==> src/rtl/gsvp_pkg.sv <==
// Shared definitions for the grayscale video pipe.
// Holds the mode encodings and the default luma weights.
package gsvp_pkg;

   typedef enum logic [1:0] {
      MODE_BYPASS = 2'd0,
      MODE_GRAY   = 2'd1,
      MODE_THRESH = 2'd2,
      MODE_INV    = 2'd3
   } mode_e;

   // BT.601 luma weights scaled by 256; they sum to 256, so white maps to full scale.
   localparam int DEF_COEF_R = 76;
   localparam int DEF_COEF_G = 151;
   localparam int DEF_COEF_B = 29;

endpackage

==> src/rtl/gsvp_luma_pipe.sv <==
// Three-stage luma datapath: weighted products, rounded sum, then shift/saturate/mode select.
// Mode and threshold travel with each pixel, so a config change never splits a pixel's processing.
module gsvp_luma_pipe
   import gsvp_pkg::*;
#(
   parameter int COMP_W = 8,
   parameter int COEF_W = 8
) (
   input  logic                clk_pix,
   input  logic                rst_n,
   input  logic [3*COMP_W-1:0] pix_i,
   input  logic [COEF_W-1:0]   coef_r_i,
   input  logic [COEF_W-1:0]   coef_g_i,
   input  logic [COEF_W-1:0]   coef_b_i,
   input  mode_e               mode_i,
   input  logic [COMP_W-1:0]   thresh_i,
   output logic [3*COMP_W-1:0] pix_o
);

   localparam int PIX_W  = 3 * COMP_W;
   localparam int PROD_W = COMP_W + COEF_W;
   localparam int SUM_W  = PROD_W + 2;
   localparam logic [SUM_W-1:0]  ROUND    = SUM_W'(1) << (COEF_W - 1);
   localparam logic [COMP_W-1:0] COMP_MAX = '1;

   logic [PROD_W-1:0] prod_r_d, prod_g_d, prod_b_d;
   logic [PROD_W-1:0] prod_r_q, prod_g_q, prod_b_q;
   logic [SUM_W-1:0]  sum_d, sum_q;
   logic [PIX_W-1:0]  pix1_q, pix2_q, pix3_d, pix3_q;
   mode_e             mode1_q, mode2_q;
   logic [COMP_W-1:0] thresh1_q, thresh2_q;
   logic [SUM_W-1:0]  shifted;
   logic [COMP_W-1:0] gray;

   always_comb begin
      prod_r_d = PROD_W'(pix_i[PIX_W-1 -: COMP_W])  * PROD_W'(coef_r_i);
      prod_g_d = PROD_W'(pix_i[2*COMP_W-1 -: COMP_W]) * PROD_W'(coef_g_i);
      prod_b_d = PROD_W'(pix_i[COMP_W-1:0])         * PROD_W'(coef_b_i);
      sum_d    = SUM_W'(prod_r_q) + SUM_W'(prod_g_q) + SUM_W'(prod_b_q) + ROUND;
   end

   // Two extra sum bits cover three full-scale products, so saturation only happens after the shift.
   always_comb begin
      shifted = sum_q >> COEF_W;
      gray    = (shifted > SUM_W'(COMP_MAX)) ? COMP_MAX : shifted[COMP_W-1:0];
      pix3_d  = pix2_q;
      case (mode2_q)
         MODE_BYPASS: pix3_d = pix2_q;
         MODE_GRAY:   pix3_d = {3{gray}};
         MODE_THRESH: pix3_d = (gray >= thresh2_q) ? '1 : '0;
         MODE_INV:    pix3_d = {3{COMP_MAX - gray}};
      endcase
   end

   // NOTE: non-blocking assignments so each stage captures the previous stage's pre-edge value.
   always_ff @(posedge clk_pix or negedge rst_n) begin
      if (!rst_n) begin
         prod_r_q  <= '0;
         prod_g_q  <= '0;
         prod_b_q  <= '0;
         pix1_q    <= '0;
         mode1_q   <= MODE_BYPASS;
         thresh1_q <= '0;
         sum_q     <= '0;
         pix2_q    <= '0;
         mode2_q   <= MODE_BYPASS;
         thresh2_q <= '0;
         pix3_q    <= '0;
      end else begin
         prod_r_q  <= prod_r_d;
         prod_g_q  <= prod_g_d;
         prod_b_q  <= prod_b_d;
         pix1_q    <= pix_i;
         mode1_q   <= mode_i;
         thresh1_q <= thresh_i;
         sum_q     <= sum_d;
         pix2_q    <= pix1_q;
         mode2_q   <= mode1_q;
         thresh2_q <= thresh1_q;
         pix3_q    <= pix3_d;
      end
   end

   assign pix_o = pix3_q;

endmodule

==> src/rtl/grayscale_video_pipe.sv <==
// RGB-to-gray video pipe with frame-synchronous configuration commit.
// Holds the shadow/active config registers and the 3-deep sync delay around gsvp_luma_pipe.
module grayscale_video_pipe
   import gsvp_pkg::*;
#(
   parameter int COMP_W     = 8,
   parameter int COEF_W     = 8,
   parameter int RST_COEF_R = DEF_COEF_R,
   parameter int RST_COEF_G = DEF_COEF_G,
   parameter int RST_COEF_B = DEF_COEF_B
) (
   input  logic                clk_pix,
   input  logic                rst_n,
   input  logic [3*COMP_W-1:0] vid_data,
   input  logic                pHSync,
   input  logic                pVSync,
   input  logic                pVDE,
   input  logic [1:0]          cfg_mode,
   input  logic [COEF_W-1:0]   cfg_coef_r,
   input  logic [COEF_W-1:0]   cfg_coef_g,
   input  logic [COEF_W-1:0]   cfg_coef_b,
   input  logic [COMP_W-1:0]   cfg_thresh,
   input  logic                cfg_valid,
   output logic                cfg_pending,
   output logic [3*COMP_W-1:0] OUT_vid_data,
   output logic                OUT_pHSync,
   output logic                OUT_pVSync,
   output logic                OUT_pVDE,
   output logic                OUT_clk_pix
);

   typedef struct packed {
      mode_e             mode;
      logic [COEF_W-1:0] coef_r;
      logic [COEF_W-1:0] coef_g;
      logic [COEF_W-1:0] coef_b;
      logic [COMP_W-1:0] thresh;
   } cfg_t;

   typedef struct packed {
      logic hs;
      logic vs;
      logic de;
   } sync_t;

   localparam cfg_t RST_CFG = '{
      mode:   MODE_GRAY,
      coef_r: COEF_W'(RST_COEF_R),
      coef_g: COEF_W'(RST_COEF_G),
      coef_b: COEF_W'(RST_COEF_B),
      thresh: COMP_W'(1) << (COMP_W - 1)
   };

   cfg_t              cfg_in, shadow_d, shadow_q, active_d, active_q;
   logic              pending_d, pending_q;
   sync_t             sync_in;
   sync_t [2:0]       sync_q;
   logic              vs_rise;
   logic [3*COMP_W-1:0] pipe_pix;

   always_comb begin
      cfg_in  = '{mode: mode_e'(cfg_mode), coef_r: cfg_coef_r, coef_g: cfg_coef_g,
                  coef_b: cfg_coef_b, thresh: cfg_thresh};
      sync_in = '{hs: pHSync, vs: pVSync, de: pVDE};
   end

   // The first sync-delay tap doubles as the registered VSync copy for edge detection.
   assign vs_rise = pVSync & ~sync_q[0].vs;

   // NOTE: every next-state variable gets its default first, so no branch can infer a latch.
   always_comb begin
      shadow_d  = shadow_q;
      active_d  = active_q;
      pending_d = pending_q;
      if (vs_rise && pending_q) begin
         active_d  = shadow_q;
         pending_d = 1'b0;
      end
      // Applied after the commit so a coincident strobe re-arms pending with the new values.
      if (cfg_valid) begin
         shadow_d  = cfg_in;
         pending_d = 1'b1;
      end
   end

   always_ff @(posedge clk_pix or negedge rst_n) begin
      if (!rst_n) begin
         shadow_q  <= RST_CFG;
         active_q  <= RST_CFG;
         pending_q <= 1'b0;
         sync_q    <= '0;
      end else begin
         shadow_q  <= shadow_d;
         active_q  <= active_d;
         pending_q <= pending_d;
         sync_q    <= {sync_q[1:0], sync_in};
      end
   end

   gsvp_luma_pipe #(
      .COMP_W (COMP_W),
      .COEF_W (COEF_W)
   ) u_luma_pipe (
      .clk_pix  (clk_pix),
      .rst_n    (rst_n),
      .pix_i    (vid_data),
      .coef_r_i (active_q.coef_r),
      .coef_g_i (active_q.coef_g),
      .coef_b_i (active_q.coef_b),
      .mode_i   (active_q.mode),
      .thresh_i (active_q.thresh),
      .pix_o    (pipe_pix)
   );

   assign OUT_pHSync   = sync_q[2].hs;
   assign OUT_pVSync   = sync_q[2].vs;
   assign OUT_pVDE     = sync_q[2].de;
   assign OUT_vid_data = sync_q[2].de ? pipe_pix : '0;
   assign cfg_pending  = pending_q;
   assign OUT_clk_pix  = clk_pix;

endmodule

==> config.mk <==
export PLATFORM = ihp-sg13g2
export DESIGN_NAME = grayscale_video_pipe
export DESIGN_NICKNAME = d
export VERILOG_FILES = /design/src/rtl/gsvp_pkg.sv /design/src/rtl/gsvp_luma_pipe.sv /design/src/rtl/grayscale_video_pipe.sv
export SDC_FILE = /design/constraint.sdc
export NUM_CORES = 1
export LEC_CHECK = 0
export ABC_AREA = 0
export BUFFER_PORTS_ARGS = -buffer_cell sg13g2_buf_4
export CORE_UTILIZATION = 60
export CTS_CLUSTER_SIZE = 7
export DETAILED_ROUTE_END_ITERATION = 8
export PLACE_DENSITY = 0.79
export SYNTH_ARGS = -nofsm -noshare
export SYNTH_HDL_FRONTEND = slang
export SYNTH_SLANG_ARGS = --single-unit
==> constraint.sdc <==
create_clock -name clk_pix -period 4.3 [get_ports clk_pix]
set_input_delay 1.075 -clock clk_pix [delete_from_list [all_inputs] [get_ports clk_pix]]
set_output_delay 1.075 -clock clk_pix [all_outputs]
set_load 0.01 [all_outputs]
==> run metrics <==
diode count 0; longest individual stage delay on the worst path 0.12 ns; initial cell density of the core between 60 and 70%; Synthesis Warnings 1; tightest hold margin around 0.18 ns; Slew HR around 77%; global-route usage over all layers roughly a tenth; critical path start-end classification clock port to primary output; setup repair after global routing missed its margin no; kind of path behind the tightest hold check flip-flop to flip-flop; Root Buffer Master buf_8; element type at the critical path start clock port; Top Family by Delay on Critical Path buffers and inverters; total wirelength of the detailed-routed design 57,900 um; Final ANT Viol Nets 0; gate count after technology mapping 2,309; final weighted congestion in routability-driven placement about 0.49; vias per std cell around 6.6; detailed-router iteration count before antenna repair 5; number of synthesized register bits around 230; xor/xnor cell area share of the yosys netlist 13.6%; clock transition at the registers of the reported paths 0.02 ns; most common cell after layout, fill and taps aside dfrbpq_1; syn avg cell area about 14 um^2; IO Count 93; overflow left after global routing 0; layout overhead on the synthesized area 5.93%; worst skew pair latency between 0.3 and 0.4 ns; Required @ worst endpoint 3.22 ns; net count after synthesis around 2.4k; # port buffers 92; CTS tree done; slew at the pin closest to its max-slew limit roughly 0.57 ns; max-slew violation count 0; crit path cell chain buf_8 > buf_8 > buf_16 > buf_4; Die X approximately 270 um; number of distinct library cells after synthesis 37; arrival time at the worst endpoint about 2.5 ns; most used cells in the layout excluding fill and tap cells dfrbpq_1 (228), xnor2_1 (226), o21ai_1 (208); final routed wire length divided by cell count roughly 25 um; cell repeated most along the worst path buf_8; remaining design rule violation count 0; number of global-route vias before repair approximately 15k; main combinational cell family by area after synthesis simple AND/OR/NAND/NOR gates; areal power density over the cells 363 nW/um^2; initial antenna violation count 1; share of the yosys chip area belonging to registers roughly a third; result of the run complete, no violations; clock buffer depth 3; portion of netlist area occupied by mux cells around 4.2%; maximum number of pins on one net before global-route repair 9; level count of the clock H-tree 3; inserted tap cell count 0; Max Cap Viol 0; CTS resizes 0; die area 72,000 um^2; Simple-Gate Fraction of Synth Area 23.4%; CTS Buf Count 42; 1st-iter DRT viols 870; Post-Syn Area ~33,000 um^2; placed insts 2,295; net count of the finished layout between 2k and 2.5k; Core Region roughly 54,000 um^2; final total negative setup slack 0 ns; minimum setup slack among reg-to-reg paths ~1.1 ns; global-route wire length before repair 92,700 um; post-place instance area about 33,000 um^2; design area 34,600 um^2; vertical die dimension ~270 um; leakage component of the power about 1400 nW; count of vias placed by the detailed router around 15k; VDD IR-drop max 0.0100 V; area fraction in compound gates after synthesis between 10% and 20%; clock skew after layout approximately 0.019 ns; site row count 61; pins over their fanout limit 0; final standard cell count with taps included and fillers excluded 2,348; Setup violations, final 0; cell type of the slowest stage on the worst timing path buf_8; largest driver fanout on the critical path 8; kind of capture point of the worst setup path primary output; final hold vios 0; hold_buf cts 0; detailed placer's ending HPWL 46,200 um; Most used DFF post-synth dfrbpq_1; Post-CTS Setup Bufs 0; fraction of layout cells with a size suffix above 1 about 8%; critical path buffer and inverter count 4; utilization after layout between 60 and 70%
[where the power goes]
group / total (mW) / switching [mW] / internal [mW]
combinational: 6.36 / 3.65 / 2.71
clock: 2.21 / 0.697 / 1.51
sequential: 4.00 / 0.275 / 3.73
total: 12.6 / 4.62 / 7.95
[path summary, 6_finish.rpt]
path	from	to	cells past startpoint
hold reg to reg	u_luma_pipe.thresh1_q[4]	u_luma_pipe.thresh2_q[4]	0
setup / recovery	clk_pix	OUT_clk_pix	4
hold / removal	u_luma_pipe.thresh1_q[4]	u_luma_pipe.thresh2_q[4]	0
max in group asynchronous	rst_n	active_q[15]	6
min in group asynchronous	rst_n	u_luma_pipe.thresh1_q[6]	2
setup reg to reg	u_luma_pipe.prod_r_q[0]	u_luma_pipe.sum_q[16]	17
[kinds of logic (layout without fill, tap and decap cells)]
kind of cell,count (synthesis),in the layout
buffers and inverters,328,367
xor gates and xnor gates,305,305
DFF,228,228
AOI/OAI and AO/OA,506,506
and+or+nand+nor,866,866
muxes,76,76
[final cells by class]
type                    count  area [um^2]
fillers                  2639        19100
multi-input cells        1753        18600
flip-flops and latches    228        11200
repair buffers            225         2290
clock buffers              53         2060
inverters                  88          479
clock inverters             1         7.26
[sequential cells by signal, indices dropped and copies added, names as in the netlist, 10 cells and up]
signal                flops
active_q                 34
shadow_q                 34
u_luma_pipe.pix1_q       24
u_luma_pipe.pix2_q       24
u_luma_pipe.pix_o        24
u_luma_pipe.prod_b_q     16
u_luma_pipe.prod_g_q     16
u_luma_pipe.prod_r_q     16
u_luma_pipe.sum_q        10
[through the flow]
stage                     setup WS (ns)  power, mW
after global placement            0.641       10.0
after global routing              0.586       13.4
after detailed placement          0.541       10.3
after CTS                         0.669       12.5
final                             0.702       12.6
after floorplan                    1.01       9.53
[Yosys cell counts, drive strengths merged, types with 44 or more instances]
library cell,number,area share [%]
xnor2,226,10
a221oi,44,2.0
dfrbpq,228,34
or2,55,1.5
nor2,159,3.6
a21o,44,1.7
buf,240,7.4
a21oi,168,4.8
inv,88,1.5
nor2b,89,2.5
nand2b,83,2.4
mux2,76,4.2
o21ai,208,5.8
xor2,79,3.5
and2,89,2.5
nand2,208,4.7
nor3,52,1.6
[layer usage]
metal	routed length, um	up-vias	GRT usage (%)
Metal4	3460	0	0.526
Metal3	23100	567	14.9
Metal5	0	-	0
Metal1	-	7890	-
Metal2	31300	6924	27.3
No activity file was read; power rests on OpenSTA's default activity.
